File: config.mk
export PLATFORM = asap7
export DESIGN_NAME = rv32m_muldiv_unit
export DESIGN_NICKNAME = d
export VERILOG_FILES = /design/src/rtl/rv32m_pkg.sv /design/src/rtl/rv32m_iter_step.sv /design/src/rtl/rv32m_muldiv_unit.sv
export SDC_FILE = /design/constraint.sdc
export NUM_CORES = 1
export LEC_CHECK = 0
export BUFFER_PORTS_ARGS = -buffer_cell BUFx2_ASAP7_75t_R
export CORE_MARGIN = 0.75
export CORE_UTILIZATION = 63
export CORNER = TC
export CTS_CLUSTER_SIZE = 14
export DETAILED_ROUTE_END_ITERATION = 10
export GPL_TIMING_DRIVEN = 0
export PLACE_DENSITY_LB_ADDON = 0.15
export SYNTH_ARGS = -nofsm -noshare
export SYNTH_HDL_FRONTEND = slang
export SYNTH_HIERARCHICAL = 1
export SYNTH_MINIMUM_KEEP_SIZE = 0
export SYNTH_SLANG_ARGS = --single-unit
File: constraint.sdc
# times in ps, capacitances in fF
create_clock -name clk_i -period 910 [get_ports clk_i]
set_clock_uncertainty 5 [all_clocks]
set_input_delay 91 -clock clk_i [delete_from_list [all_inputs] [get_ports clk_i]]
set_output_delay 91 -clock clk_i [all_outputs]
set_load 1 [all_outputs]
File: src/rtl/rv32m_pkg.sv
// Shared constants for the RV32M iterative multiply/divide unit.
package rv32m_pkg;

    localparam int XLEN = 32;

    localparam logic [2:0] F3_MUL    = 3'b000;
    localparam logic [2:0] F3_MULH   = 3'b001;
    localparam logic [2:0] F3_MULHSU = 3'b010;
    localparam logic [2:0] F3_MULHU  = 3'b011;
    localparam logic [2:0] F3_DIV    = 3'b100;
    localparam logic [2:0] F3_DIVU   = 3'b101;
    localparam logic [2:0] F3_REM    = 3'b110;
    localparam logic [2:0] F3_REMU   = 3'b111;

    typedef enum logic [1:0] {
        ST_IDLE = 2'd0,
        ST_CALC = 2'd1,
        ST_FIX  = 2'd2,
        ST_DONE = 2'd3
    } state_e;

    localparam logic [5:0] ITER_LAST = 6'd31;

endpackage

File: src/rtl/rv32m_iter_step.sv
// One iteration of the shared datapath: shift-add multiply or restoring divide.
// acc layout: multiply {partial high, remaining multiplier bits};
//             divide   {partial remainder, dividend bits / quotient bits}.
module rv32m_iter_step
    import rv32m_pkg::*;
(
    input  logic                is_div_i,
    input  logic [2*XLEN-1:0]   acc_i,
    input  logic [XLEN-1:0]     opb_i,
    output logic [2*XLEN-1:0]   acc_o
);

    logic [XLEN:0]   mul_sum;
    logic [XLEN:0]   div_shift;
    logic [XLEN-1:0] div_diff;
    logic            div_ge;

    // Compute both step flavours and pick one; the divide path keeps the
    // 33-bit shifted remainder so the compare never loses the top bit.
    always_comb begin
        mul_sum   = {1'b0, acc_i[2*XLEN-1:XLEN]} + ({1'b0, opb_i} & {(XLEN+1){acc_i[0]}});
        div_shift = {acc_i[2*XLEN-1:XLEN], acc_i[XLEN-1]};
        div_ge    = (div_shift >= {1'b0, opb_i});
        div_diff  = div_shift[XLEN-1:0] - opb_i;
        if (is_div_i) begin
            if (div_ge) begin
                acc_o = {div_diff, acc_i[XLEN-2:0], 1'b1};
            end else begin
                acc_o = {div_shift[XLEN-1:0], acc_i[XLEN-2:0], 1'b0};
            end
        end else begin
            acc_o = {mul_sum, acc_i[XLEN-1:1]};
        end
    end

endmodule

File: src/rtl/rv32m_muldiv_unit.sv
// Iterative RV32M execute unit: 32 iterations of shift-add / restoring divide
// on operand magnitudes, followed by a sign fix and a register-file write-back.
module rv32m_muldiv_unit
    import rv32m_pkg::*;
(
    input  logic             clk_i,
    input  logic             rst_ni,
    input  logic             start_i,
    input  logic [2:0]       funct3_i,
    input  logic [XLEN-1:0]  op_a_i,
    input  logic [XLEN-1:0]  op_b_i,
    input  logic [4:0]       rd_addr_i,
    input  logic             flush_i,
    output logic             busy_o,
    output logic             done_o,
    output logic [XLEN-1:0]  result_o,
    output logic [4:0]       wb_addr_o,
    output logic             wb_en_o
);

    state_e              state_q, state_d;
    logic [5:0]          cnt_q;
    logic [2:0]          f3_q;
    logic [4:0]          rd_q;
    logic [XLEN-1:0]     opb_q;
    logic [2*XLEN-1:0]   acc_q;
    logic                neg_q;
    logic                fix_wait_q;
    logic [XLEN-1:0]     result_q;

    logic                accept;
    logic                a_signed, b_signed, sign_a, sign_b;
    logic [XLEN-1:0]     abs_a, abs_b;
    logic                div_zero, div_ovf, special, neg_in;
    logic [2*XLEN-1:0]   special_acc;
    logic [2*XLEN-1:0]   step_acc;
    logic [2*XLEN-1:0]   prod_fixed;
    logic [XLEN-1:0]     fix_result;

    assign accept = start_i && !flush_i && (state_q == ST_IDLE || state_q == ST_DONE);

    // Decode the incoming op: operand magnitudes, result sign and special cases.
    always_comb begin
        a_signed = (funct3_i == F3_MULH) || (funct3_i == F3_MULHSU) ||
                   (funct3_i == F3_DIV)  || (funct3_i == F3_REM);
        b_signed = (funct3_i == F3_MULH) || (funct3_i == F3_DIV) || (funct3_i == F3_REM);
        sign_a   = a_signed && op_a_i[XLEN-1];
        sign_b   = b_signed && op_b_i[XLEN-1];
        abs_a    = sign_a ? -op_a_i : op_a_i;
        abs_b    = sign_b ? -op_b_i : op_b_i;
        // REM/REMU take the dividend's sign; everything else the XOR of both.
        neg_in   = (funct3_i[2] && funct3_i[1]) ? sign_a : (sign_a ^ sign_b);
        div_zero = funct3_i[2] && (op_b_i == '0);
        div_ovf  = funct3_i[2] && !funct3_i[0] &&
                   (op_a_i == 32'h8000_0000) && (op_b_i == 32'hFFFF_FFFF);
        special  = div_zero || div_ovf;
        // Preload both remainder (high) and quotient (low) so FIX selects as usual.
        special_acc = div_zero ? {op_a_i, 32'hFFFF_FFFF} : {32'h0000_0000, 32'h8000_0000};
    end

    rv32m_iter_step u_step (
        .is_div_i (f3_q[2]),
        .acc_i    (acc_q),
        .opb_i    (opb_q),
        .acc_o    (step_acc)
    );

    // Sign fix and result word selection applied in FIX.
    always_comb begin
        prod_fixed = neg_q ? -acc_q : acc_q;
        case (f3_q)
            F3_MUL:                     fix_result = prod_fixed[XLEN-1:0];
            F3_MULH, F3_MULHSU, F3_MULHU: fix_result = prod_fixed[2*XLEN-1:XLEN];
            F3_DIV, F3_DIVU:            fix_result = neg_q ? -acc_q[XLEN-1:0] : acc_q[XLEN-1:0];
            default:                    fix_result = neg_q ? -acc_q[2*XLEN-1:XLEN]
                                                           : acc_q[2*XLEN-1:XLEN];
        endcase
    end

    // State register.
    always_ff @(posedge clk_i or negedge rst_ni) begin
        if (!rst_ni) state_q <= ST_IDLE;
        else         state_q <= state_d;
    end

    // Next-state logic; flush overrides every transition out of CALC/FIX.
    always_comb begin
        state_d = state_q;
        case (state_q)
            ST_IDLE: if (accept) state_d = special ? ST_FIX : ST_CALC;
            ST_CALC: begin
                if (flush_i)                 state_d = ST_IDLE;
                else if (cnt_q == ITER_LAST) state_d = ST_FIX;
            end
            ST_FIX: begin
                if (flush_i)          state_d = ST_IDLE;
                else if (!fix_wait_q) state_d = ST_DONE;
            end
            default: state_d = accept ? (special ? ST_FIX : ST_CALC) : ST_IDLE;
        endcase
    end

    // Status outputs decoded from the state.
    always_comb begin
        busy_o  = (state_q == ST_CALC) || (state_q == ST_FIX);
        done_o  = (state_q == ST_DONE);
        wb_en_o = (state_q == ST_DONE) && (rd_q != 5'd0);
    end

    assign result_o  = result_q;
    assign wb_addr_o = rd_q;

    // Operand capture, iteration and result write. Special-case ops hold FIX
    // one extra cycle so they complete two edges after accept.
    always_ff @(posedge clk_i or negedge rst_ni) begin
        if (!rst_ni) begin
            cnt_q      <= '0;
            f3_q       <= '0;
            rd_q       <= '0;
            opb_q      <= '0;
            acc_q      <= '0;
            neg_q      <= 1'b0;
            fix_wait_q <= 1'b0;
            result_q   <= '0;
        end else if (accept) begin
            cnt_q      <= '0;
            f3_q       <= funct3_i;
            rd_q       <= rd_addr_i;
            opb_q      <= abs_b;
            acc_q      <= special ? special_acc : {{XLEN{1'b0}}, abs_a};
            neg_q      <= special ? 1'b0 : neg_in;
            fix_wait_q <= special;
        end else if (!flush_i) begin
            if (state_q == ST_CALC) begin
                acc_q <= step_acc;
                cnt_q <= cnt_q + 6'd1;
            end
            if (state_q == ST_FIX) begin
                fix_wait_q <= 1'b0;
                if (!fix_wait_q) result_q <= fix_result;
            end
        end
    end

endmodule

# Yosys cells after proc, flatten, opt, wreduce, memory -nomap -nowiden
# Index checks and enable logic that the tools add are counted.
op_classes:
  n_addsub: 8
  mul: 0
  div: 0
  n_lt_le_gt_ge: 1
  eq_ne: 19
  shift: 0
  muxes: 29
  n_bitwise: 5
  n_reduce_logical: 32
ops:
  columns: ["cell", "n"]
  rows:
  - ["two-way mux 64 bit", 8]
  - ["two-way mux 32 bit", 4]
  - ["negator 32 bit", 4]
  - ["case mux 32 bit (3 select lines)", 1]
  - ["equality test 32 bit (second input constant)", 2]
  - ["negator 64 bit", 1]
  - ["adder 32 x 33 -> 33 bit", 1]
  - ["AND 32 x 33 -> 33 bit", 1]
  - [">= comparator 33 x 32 -> 1 bit", 1]
  - ["zero test 32 bit", 1]
  - ["subtractor 32 bit", 1]
  - ["two-way mux 6 bit", 3]
  - ["two-way mux 2 bit", 7]
  - ["equality test 3 bit (second input constant)", 4]
  - ["logical AND 1 bit", 10]
  - ["equality test 3 x 2 -> 1 bit (second input constant)", 3]
  - ["logical OR 1 bit", 8]
  - ["adder 6 x 1 -> 6 bit (second input constant)", 1]
  - ["equality test 3 x 1 -> 1 bit (second input constant)", 2]
  - ["equality test 6 x 5 -> 1 bit (second input constant)", 1]
  - ["inequality test 3 bit (second input constant)", 2]
  - ["case mux 2 bit (3 select lines)", 1]
  - ["two-way mux 1 bit", 5]
  - ["nonzero test 5 bit", 1]
  - ["15 further kinds", 21]
totals:
  register_bits: 146
  latch_bits: 0
  mem_bits_rw: 0
  romBits: 0
  output_inout_bits: 40
  memories: 0

# Depth between registers and ports, before layout
# Gate-level depths: netlist of run 1.
depth:
  ltp_word: 8
  depth_mapped: 23
  ltp_nobuf: 17

# Cells and area by module
# Netlist of run 1, hierarchy kept.
by_module_without_submodules:
  columns: ["mod", "instances", "cells_each", "area_per_inst_um2"]
  rows:
  - ["rv32m_muldiv_unit", 1, 1335, 172.146]
  - ["rv32m_iter_step", 1, 947, 101.870]

# Worst setup path before layout of run 1
# OpenSTA, ideal clock, no wires.
synth_timing:
  path_type: "register to register"
  startpoint: "register acc_q[0]"
  endpoint: "register acc_q[51]"
  setup_time_ps: 18.9
  arrival_time_ps: 727.1
  t_required_ps: 886.1
  setup_slack_ps: 159.0
  path_stages_with_launch: 24
  n_path_buf: 6
  synth_period_minus_slack_ps: 751.0
  path_cell_list: "DFFASRHQNx1 INVx1 BUFx3 BUFx2 BUFx2 BUFx3 BUFx2 BUFx2 AND3x1 INVx1 FAx1 MAJx2 AO222x2 AO32x1 AO22x1 AO222x2 AO31x2 AOI22x1 XNOR2x2 NAND2x1 OA21x2 OA21x2 AO21x1 OA21x2"
synth_between:
  elab_chain_cells: 6
synth_lines:
  columns: ["item", "line", "rtl"]
  rows:
  - ["from (decl)", "rv32m_muldiv_unit.sv:26", "logic [2*XLEN-1:0] acc_q;"]
  - ["from (signal assigned)", "rv32m_muldiv_unit.sv:130", "acc_q <= special ? special_acc : {{XLEN{1'b0}}, abs_a};"]
  - ["from (signal assigned)", "rv32m_muldiv_unit.sv:135", "acc_q <= step_acc;"]
  - ["AND 32 x 33 -> 33 bit", "rv32m_iter_step.sv:21", "mul_sum = {1'b0, acc_i[2*XLEN-1:XLEN]} + ({1'b0, opb_i} & {(XLEN+1){acc_i[0]}});"]
  - ["adder 32 x 33 -> 33 bit", "rv32m_iter_step.sv:21", null]
  - ["two-way mux 64 bit", "rv32m_iter_step.sv:25", "if (is_div_i) begin"]
  - ["via step_acc[51]", "rv32m_muldiv_unit.sv:36", "logic [2*XLEN-1:0] step_acc;"]
  - ["two-way mux 64 bit", "rv32m_muldiv_unit.sv:134", "if (state_q == ST_CALC) begin"]
  - ["two-way mux 64 bit", "rv32m_muldiv_unit.sv:133", "end else if (!flush_i) begin"]
  - ["two-way mux 64 bit", "rv32m_muldiv_unit.sv:125", "end else if (accept) begin"]
# The timed path passes the listed nets, and every way through them passes these cells. The select of a mux whose other input is x is not followed.
# A chain may end at the register's enable or synchronous reset.

# Worst setup path in the final report of run 1
# Ends and elaborated chain as after synthesis.

==> run summary, run 1 <==
Final net count: 2640
TritonCTS clock tree: done
Post-cts sizing count: 0
Layout area overhead: 9.72%
Final hold violation count: 0
Worst setup margin: 57.1 ps
Cell variety after synth: 47
Hold Crit Class: input port to async pin
First-pass GRT wire length: 11.5 mm
Post-Place Setup Slack: 78.3 ps
Worst EP required: 975 ps
Worst Setup Path Type: flop to flop
Worst-path clk slew: 17 ps
CTS H-tree lvls: 4
Seq cells post-synth: 146
M4 routed WL: 982 um
Post-synth top area share: 20.2%
Startpoint types: flop
Starting Density: 63.2%
M3 wire length: 3.96 mm
Design Power: 3.19 mW
Peak supply drop: 0.00341 V
Gate power share: 80.8%
Detailed-placement wirelength estimate: 6.50 mm
Share of layout cells above drive strength 1: 46.2%
Vias per inst: 8.54
Part of the cycle the worst path needs: 93.7%
Relative slew slack: 67.6%
RSZ-0062 raised after global routing: false
WL/cell: 2.87 um
Sw frac: 43.9%
CTS Hold Buffers Added: 0
Post-route minimum period: 853 ps
Status: finished clean
Cell Pwr Density: 10600 nW/um2
Skew-Pair Late Insertion Delay: 94 ps
Placed Cells: 2697
Residual DRC count: 0
Actual slew at the worst max-slew pin: 104 ps
Sinks on the clock net: 146
Max Cap Viol: 0
ANT cells: 0
Routability cong.: 0.692
Final Non-Filler Cells: 2729
YS warnings: 33
Congestion Overflow GR: 0
Internal power: 1.79 mW
Largest net degree at the start of global routing: 56
# port buffers: 113
Pleak: 226 nW
Syn Area/Cell: 0.120 um2
Setup TNS: 0 ps
Longest Clk Path Bufs: 2
Final slew viol count: 0
CORE AREA: 433 um2
# rows: 77
Crit. End Element: flop
Yosys top cell by area: DFFASRHQNx1
Worst hold slack: 12.5 ps
M2 WL: 2.49 mm
Post-Syn Area: 274 um2
Post-CTS Setup Bufs: 0
Clock power frac: 5.8%
Worst path arrival time: 918 ps
Vias in the first global route: 20161
DIE HEIGHT: 22.4 um
Share of power burned in registers: 13.4%
Max Freq: 1.17 GHz
DRT Pass-1 Iters: 5
Initial DRC Count: 580
Gr usage total: 18.4%
Post-synthesis cell count: 2282
Sequential area share after synthesis: 20.2%
CTS root buf: BUFx4
Via count: 23314
Critical path fanouts, max: 10
Num CTS Buffers: 17
IO Count: 116
Die ar.: 500 um2
Ranking of synthesized cells by area: DFFASRHQNx1 (20%), XNOR2x2 (13%), AO21x1 (8.2%)
Routed wire length: 7.82 mm
Antenna Nets Post-Route: 0
Switching Power: 1.40 mW
Final setup violation count: 0
Die Span X: 22.4 um
==> per-layer routing <==
metal  part of all wire (%)  track usage [%]
M4                       13             3.99
M5                      5.0             6.21
M3                       51             39.1
M6                    0.013                0
M2                       32             40.3
M7                        0                0
==> sequential cells by signal, indices dropped and copies added (netlist names) <==
| name | count |
|---|---|
| state_q | 2 |
| fix_wait_q | 1 |
| cnt_q | 6 |
| f3_q | 3 |
| acc_q | 64 |
| opb_q | 32 |
| result_o | 32 |
| wb_addr_o | 5 |
| neg_q | 1 |
==> cells in the final DEF, fill, tap and decap left out, drive strengths merged, types with 6 or more instances in the layout <==
cell and instances:
AO21 257, AO221 41, NOR2 43, OR4 21, OR5 9, INV 219, OA22 8, OA211 55
AOI22 8, AOI21 48, MAJ 45, OR2 45, TIEHI 146, OA31 8, AND2 228, AO211 7
AO222 6, AOI211 6, OA21 205, NAND2 102, BUF 289, AO22 11, AO32 12, XOR2 41
AND4 75, OR3 70, DFFASRHQN 146, OAI21 37, XNOR2 233, AND3 91, AND5 26, AO31 12
==> critical path, stage by stage, from the launching register on <==
cell	delay [ps]
DFFASRHQNx1	80
INVx1	40
BUFx3	39
BUFx2	38
BUFx2	43
BUFx3	37
BUFx2	38
BUFx2	44
AND3x1	26
INVx1	14
FAx1	38
MAJx2	39
AO222x2	47
AO32x1	38
AO22x1	33
AO222x2	52
AO31x2	27
AOI22x1	15
XNOR2x2	39
NAND2x1	10
OA21x2	24
OA21x2	21
AO21x1	15
OA21x2	21
==> worst paths after layout <==
kind / start / endpoint / slack [ps] / cells after the start
min in group clk_i: funct3_i[0] / f3_q[0] / 27 / 2
min: rst_ni / wb_addr_o[1] / 12 / 2
max: acc_q[0] / acc_q[51] / 57 / 23
max reg2reg: acc_q[0] / acc_q[51] / 57 / 23
max in group asynchronous: rst_ni / result_o[23] / 782 / 3
min reg2reg: result_o[17] / result_o[17] / 52 / 1
==> cells in the mapped netlist, drive strengths merged <==
| master | n |
|---|---|
| BUF | 154 |
| AOI221 | 4 |
| OA33 | 2 |
| AO33 | 3 |
| AND3 | 91 |
| OA21 | 205 |
| OA31 | 8 |
| OAI21 | 37 |
| AND5 | 26 |
| AOI21 | 48 |
| OR2 | 45 |
| TIEHI | 1 |
| OR4 | 21 |
| OAI22 | 2 |
| AND2 | 228 |
| XOR2 | 41 |
| OR3 | 70 |
| AO211 | 7 |
| XNOR2 | 233 |
| AOI22 | 8 |
| NAND3 | 5 |
| NOR3 | 1 |
| AO21 | 257 |
| INV | 211 |
| AND4 | 75 |
| FA | 2 |
| AO32 | 12 |
| OA211 | 55 |
| OA22 | 8 |
| AO31 | 12 |
| MAJ | 45 |
| AO222 | 6 |
| AO221 | 41 |
| AOI211 | 6 |
| NAND2 | 102 |
| OA222 | 1 |
| NOR2 | 43 |
| OR5 | 9 |
| AO22 | 11 |
| DFFASRHQN | 146 |
==> power by group through the flow <==
stage	sequential, mW	combinational [mW]	clock (mW)
global placement	0.431	2.51	0
CTS	0.426	2.54	0.184
floorplan	0.408	2.22	0
detailed placement	0.431	2.54	0
global route	0.433	2.65	0.190
finish	0.429	2.58	0.184
==> area by class of cell <==
class	instances	area, um2
timing repair buffer	116	9.58
fill	2417	133
buffer	154	12.2
sequential	146	55.3
tie	146	6.39
tap	154	4.49
inverter	211	9.23
clock buffer	19	3.78
clock inverter	13	2.45
multi-input combinational	1770	197
==> cells by family after synthesis <==
family | Yosys count | synth area share (%)
and+or+nand+nor | 716 | 23.9
adders and majority gates | 47 | 2.30
DFF | 146 | 20.2
other | 1 | 0.0160
xor gates and xnor gates | 274 | 16.1
buffers and inverters | 365 | 7.84
AOI/OAI and AO/OA | 733 | 29.6
==> through the flow <==
stage	cell area, um2	utilization, %
6_report	301	69.4
5_1_grt	301	69.4
4_1_cts	301	69.4
3_5_place_dp	294	67.9
3_3_place_gp	293	67.6
2_1_floorplan	280	-
Note: power is estimated with default switching activity, not from simulation.
==> run 2: changes to the inputs <==
ABC_AREA = 1   (was unset)
CORE_UTILIZATION = 64   (was 63)
==> run 2 against run 1 <==
Effect of this change:
- maximum frequency increased by 57%
- count of clock-buffer cells in the layout increased by 3
- final cell count increased by 28%
- setup slack improved by 310 ps
- cell area increased by 20%
- routed wire length increased by 20%
- sequential share of layout area decreased by 3.0 points
- global-route usage increased by 0.76 points
- synthesized cell count increased by 33%
- non-clock buffer count decreased by 6
- sequential power decreased by 4%
- critical path depth decreased by 6
- critical path type unchanged
==> run summary, run 2 <==
Reg2Reg Launch Point: acc_q[0]
DP Area: 353 um2
WL/cell: 2.68 um
Sw frac: 55.5%
Final slew viol count: 0
# port buffers: 109
Relative slew slack: 62.1%
Post-CTS Setup Bufs: 0
Detailed-placement wirelength estimate: 8.04 mm
Worst-path clk slew: 13 ps
Worst Setup Path Type: flop to flop
CTS Hold Buffers Added: 0
Max Freq: 1.84 GHz
Pleak: 258 nW
Share of layout cells above drive strength 1: 23.8%
Congestion Overflow GR: 0
Post-synth top flop: DFFASRHQNx1
Post-synth top cells: NOR2x1 (438), INVx1 (403), NAND2x1 (357)
Clock power frac: 6.6%
Routability cong.: 0.676
Crit. End Element: flop
First-pass GRT wire length: 13.8 mm
Seq cells post-synth: 146
Routed wire length: 9.36 mm
Cell variety after synth: 50
Ranking of synthesized cells by area: DFFASRHQNx1 (17%), NOR2x1 (12%), AOI21x1 (10%)
Commonest non-fill, non-tap cells in the layout: NOR2x1 (438), INVx1 (403), NAND2x1 (357)
Peak supply drop: 0.00303 V
Max Cap Viol: 0
Sequential area share after synthesis: 16.6%
Most common cell in the netlist: NOR2x1
# rows: 84
Die Span X: 24.3 um
End of the worst register-to-register path: acc_q[61]
Final setup violation count: 0
Starting Density: 64.3%
Longest Clk Path Bufs: 2
Yosys top cell by area: DFFASRHQNx1
Vias per inst: 7.94
Critical path fanouts, max: 10
Gate power share: 81.9%
Via count: 27685
Most common cell after layout, fill and taps aside: NOR2x1
Internal power: 1.59 mW
Status: finished clean
Post-cts sizing count: 0
Largest net degree at the start of global routing: 59
Post-synthesis cell count: 3032
ANT cells: 0
CTS root buf: BUFx8
Final Cell Area: 360 um2
Hold Crit Class: input port to async pin
Most flops, register: acc_q
CORE AREA: 517 um2
Antenna Nets Post-Route: 0
Post-Syn Area: 333 um2
Switching Power: 1.98 mW
Gr usage total: 19.2%
DRT Pass-1 Iters: 4
Worst R2R Setup Slack: 367 ps
Post-route minimum period: 543 ps
Syn Area/Cell: 0.110 um2
Sinks on the clock net: 146
Worst EP required: 976 ps
Reg2Reg Depth: 17
Post-synth top area share: 16.6%
Skew-Pair Late Insertion Delay: 87 ps
Die ar.: 590 um2
Worst path arrival time: 609 ps
Num CTS Buffers: 17
Share of power burned in registers: 11.5%
Asr flop ratio synth: 100%
Final net count: 3385
Cell Pwr Density: 9910 nW/um2
Layout area overhead: 8.18%
Actual slew at the worst max-slew pin: 121 ps
DIE HEIGHT: 24.3 um
Core Util, Final: 69.6%
YS warnings: 33
CTS H-tree lvls: 4
IO Count: 116
Vias in the first global route: 24892
TritonCTS clock tree: done
Startpoint types: flop
Residual DRC count: 0
Initial DRC Count: 447
RSZ-0062 raised after global routing: false
Final hold violation count: 0
Setup TNS: 0 ps
Max FFs per register: 64
Part of the cycle the worst path needs: 59.6%
[run 2: cell types whose count changed after synthesis, moves of 52 or more]
cell	previous run	this run
INVx1	211	403
XOR2x2	41	124
NOR2x1	43	438
OAI21x1	37	248
OA211x2	55	3
AOI21x1	48	293
XNOR2x2	222	24
OA21x2	205	71
NAND2x1	102	357
AND2x2	227	147
[run 2: metal layers]
metal	global-route usage [%]	part of all wire (%)	wire, um	vias to the layer above
M1	-	-	-	10143
M2	41.4	32	2980	14950
M3	39.0	48	4520	2305
M4	5.99	14	1330	278
M5	7.08	5.5	514	7
M6	0.0108	0.043	4	2
M7	0.190	0.11	10	-
[run 2: logic make-up after synthesis]
kind of cell / Yosys count / share of synthesized area, %
adder cells (fa/ha/maj): 3 / 0.162
AND/OR/NAND/NOR: 1235 / 35.6
flip-flops: 146 / 16.6
XOR/XNOR: 151 / 7.30
AO/OA/AOI/OAI: 915 / 30.1
buffers and inverters: 581 / 10.2
other: 1 / 0.0132
[run 2: power by group through the flow]
stage / logic [mW] / registers (mW) / clock network [mW]
5_1_grt: 3.01 / 0.414 / 0.243
4_1_cts: 2.88 / 0.409 / 0.236
6_report: 2.92 / 0.410 / 0.235
3_5_place_dp: 2.87 / 0.412 / 0
2_1_floorplan: 2.48 / 0.400 / 0
3_3_place_gp: 2.84 / 0.411 / 0
[run 2: how the worst max path moves through the flow]
| stage | start | end | cells past startpoint | slack, ps |
|---|---|---|---|---|
| after floorplan | acc_q[0] | acc_q[49] | 18 | 454 |
| after global placement | acc_q[0] | acc_q[61] | 17 | 387 |
| after detailed placement | acc_q[0] | acc_q[61] | 17 | 381 |
| after CTS | acc_q[0] | acc_q[61] | 17 | 368 |
| after global routing | acc_q[0] | acc_q[61] | 17 | 353 |
| final | acc_q[0] | acc_q[61] | 17 | 367 |
[run 2: final cells by class]
type                    instances  area (um2)
fillers                      2938         157
plain buffers                 153        14.8
multi-input cells            2304         243
repair buffers                111        8.85
tie cells                     146        6.39
clock buffers                  22        6.04
inverters                     428        19.1
well taps                     168        4.90
flip-flops and latches        146        55.3
clock inverters                 9        1.08
[run 2: metrics by stage]
stage | worst slack (ps) | std cells | power (mW) | hold WS (ps)
global placement | 387 | 3454 | 3.25 | 52.9
global route | 353 | 3487 | 3.67 | 22.0
CTS | 368 | 3487 | 3.53 | 17.9
finish | 367 | 3487 | 3.57 | 21.7
floorplan | 454 | 3177 | 2.88 | 50.8
detailed placement | 381 | 3456 | 3.29 | 53.5
[run 2: critical path, stage by stage (launching register included)]
cell         delay [ps]
DFFASRHQNx1          77
INVx1                50
BUFx12f              33
BUFx12f              25
AND2x4               23
NAND2x2              13
FAx1                 46
INVx1                30
NOR3x1               27
OAI21x1              19
AOI21x1              30
AND2x2               30
OAI21x1              10
NAND2x1              22
NAND2x2              13
AO21x1               22
AO21x1               25
OA21x2               19
==> run 3: changes to the inputs <==
clock period = 510 ps   (was 910 ps; I/O delays follow)
==> run 3 against run 2 <==
Effect of this change:
- the run now ends with setup timing unresolved
- core utilization is 0.71 points higher
- maximum frequency is 6.0% higher
- critical path type unchanged
- routed wire length is 0.85% higher
- total power is 80% higher
- final cell count is 1.2% higher
- hold slack worse by 17 ps
- register-to-register slack worse by 370 ps
- first-iteration DRC count is 1.8% lower
- sequential power is 77% higher
- cell area is 1.0% higher
==> run summary, run 3 (synthesized netlist as in run 2, its figures left out) <==
M4 Resource Use GR: 6.02%
Routed wire length: 9.44 mm
Peak supply drop: 0.00557 V
Part of the cycle the worst path needs: 100%
Layout area overhead: 9.29%
Share of layout cells above drive strength 1: 25.1%
Worst path arrival time: 565 ps
WP buf/inv: 5
WHS Path Cells: 3
Max Cap Viol: 0
Routability cong.: 0.676
Cell Pwr Density: 17700 nW/um2
ANT cells: 0
DIE HEIGHT: 24.3 um
RSZ-0062 raised after global routing: false
Status: finished, violations left
Final net count: 3428
Worst setup margin: -1.69 ps
Congestion Overflow GR: 0
Startpoint types: flop
Critical path fanouts, max: 7
CP peak stage delay: 54 ps
CTS root buf: BUFx8
CTS H-tree lvls: 4
Sinks on the clock net: 146
Most flops, register: acc_q
Skew-Pair Late Insertion Delay: 89 ps
Final Cell Area: 363 um2
Actual slew at the worst max-slew pin: 141 ps
CORE AREA: 517 um2
Hold Crit Class: input port to flop
Cell repeated most along the worst path: OAI21x1
Residual DRC count: 0
Vias in the first global route: 24995
Die Span X: 24.3 um
Post-route minimum period: 512 ps
Final slew viol count: 0
Largest net degree at the start of global routing: 59
Crit. End Element: flop
Reg2Reg Depth: 17
GRT busiest layer: M2
First-pass GRT wire length: 13.9 mm
WL/cell: 2.67 um
# port buffers: 109
Die ar.: 590 um2
Worst R2R Setup Slack: -2 ps
Final setup violation count: 2
Starting Density: 64.3%
# rows: 84
CP max-delay cell: DFFASRHQNx1
Worst Setup Path Type: flop to flop
Setup TNS: -2.00 ps
Via count: 28007
Commonest non-fill, non-tap cells in the layout: NOR2x1 (438), INVx1 (389), NAND2x1 (358)
Design Power: 6.43 mW
Worst EP required: 563 ps
Detailed-placement wirelength estimate: 8.04 mm
Most common cell after layout, fill and taps aside: NOR2x1
Initial DRC Count: 439
Max FFs per register: 64
Worst-path clk slew: 14 ps
Core Util, Final: 70.3%
CP top delay family: compound AO/OA/AOI/OAI gates
Final hold violation count: 0
WP depth: 17
Pleak: 262 nW
Vias per inst: 7.93
Num CTS Buffers: 17
Max Freq: 1.95 GHz
Antenna Nets Post-Route: 0
Critical Path, Cell by Cell: BUFx2 -> INVx1 -> BUFx2 -> NOR2x1 -> INVx1 -> OAI21x1 -> OAI21x1 -> AOI21x1 -> NOR2x1 -> OAI21x1 -> NAND2x2 -> BUFx2 -> OAI21x1 -> OAI21x1 -> AO21x1 -> AO21x1 -> OA21x2
Longest Clk Path Bufs: 2
GRT M2 Usage: 41.6%
DRT Pass-1 Iters: 4
Failing checks: setup timing
M3 Usage GRT: 39.3%
Relative slew slack: 55.9%
Post-Place Setup Slack: -18.8 ps
TritonCTS clock tree: done
DP Area: 353 um2
IO Count: 116
Gr usage total: 19.3%
==> run 3: cell types whose count changed in the layout (fill, tap and decap cells not counted) <==
cell	previous run	this run
BUFx3	35	57
BUFx2	193	213
INVx1	403	389
INVx2	22	35
INVx3	4	5
NAND2x1	357	358
==> run 3: routing by layer <==
layer / wire length [um] / share of wire (%)
M7: 11 / 0.12
M6: 0 / 0
M5: 508 / 5.4
M4: 1380 / 15
M3: 4580 / 48
M2: 2970 / 31
==> run 3: path summary, 6_finish.rpt <==
path                                  start      endpoint
worst max-delay path              acc_q[33]     acc_q[57]
worst max register to register    acc_q[33]     acc_q[57]
max in group asynchronous            rst_ni     opb_q[28]
worst min-delay path             op_b_i[29]     opb_q[29]
min in group asynchronous            rst_ni  result_o[11]
worst min register to register  result_o[0]   result_o[0]
==> run 3: cell type report <==
cell class,count,area [um2]
multi-input cells,2305,243
fillers,2911,153
flip-flops and latches,146,55.3
inverters,428,19.4
plain buffers,153,14.8
repair buffers,153,12.2
tie cells,146,6.39
clock buffers,22,6.04
well taps,168,4.90
clock inverters,9,1.08
==> run 3: metrics by stage <==
| stage | hold WS (ps) | instances |
|---|---|---|
| final | 4.21 | 3530 |
| after global routing | 0.0553 | 3530 |
| after CTS | 0.126 | 3512 |
| after detailed placement | 53.5 | 3456 |
| after global placement | 52.9 | 3454 |
| after floorplan | 24.8 | 3177 |
==> run 3: repair_timing <==
item                                   in CTS  in global routing
gates resized for setup                     4                 15
setup buffers                               2                 16
gates cloned                                0                  2
setup endpoints to repair                  20                 24
pin swaps                                   1                  5
hold buffers                               23                  0
endpoints found under the hold margin      56                  0
==> run 3: tightest hold or removal path, stage by stage <==
cell	delay (ps)
BUFx2	22
XOR2x2	26
AOI21x1	8
==> run 3: power breakdown <==
part / leakage [nW] / total, mW / internal [mW] / switching [mW]
Sequential: 25.9 / 0.726 / 0.591 / 0.135
Clock: 10.5 / 0.421 / 0.258 / 0.163
Combinational: 226 / 5.28 / 2.02 / 3.26
Total: 262 / 6.43 / 2.87 / 3.55
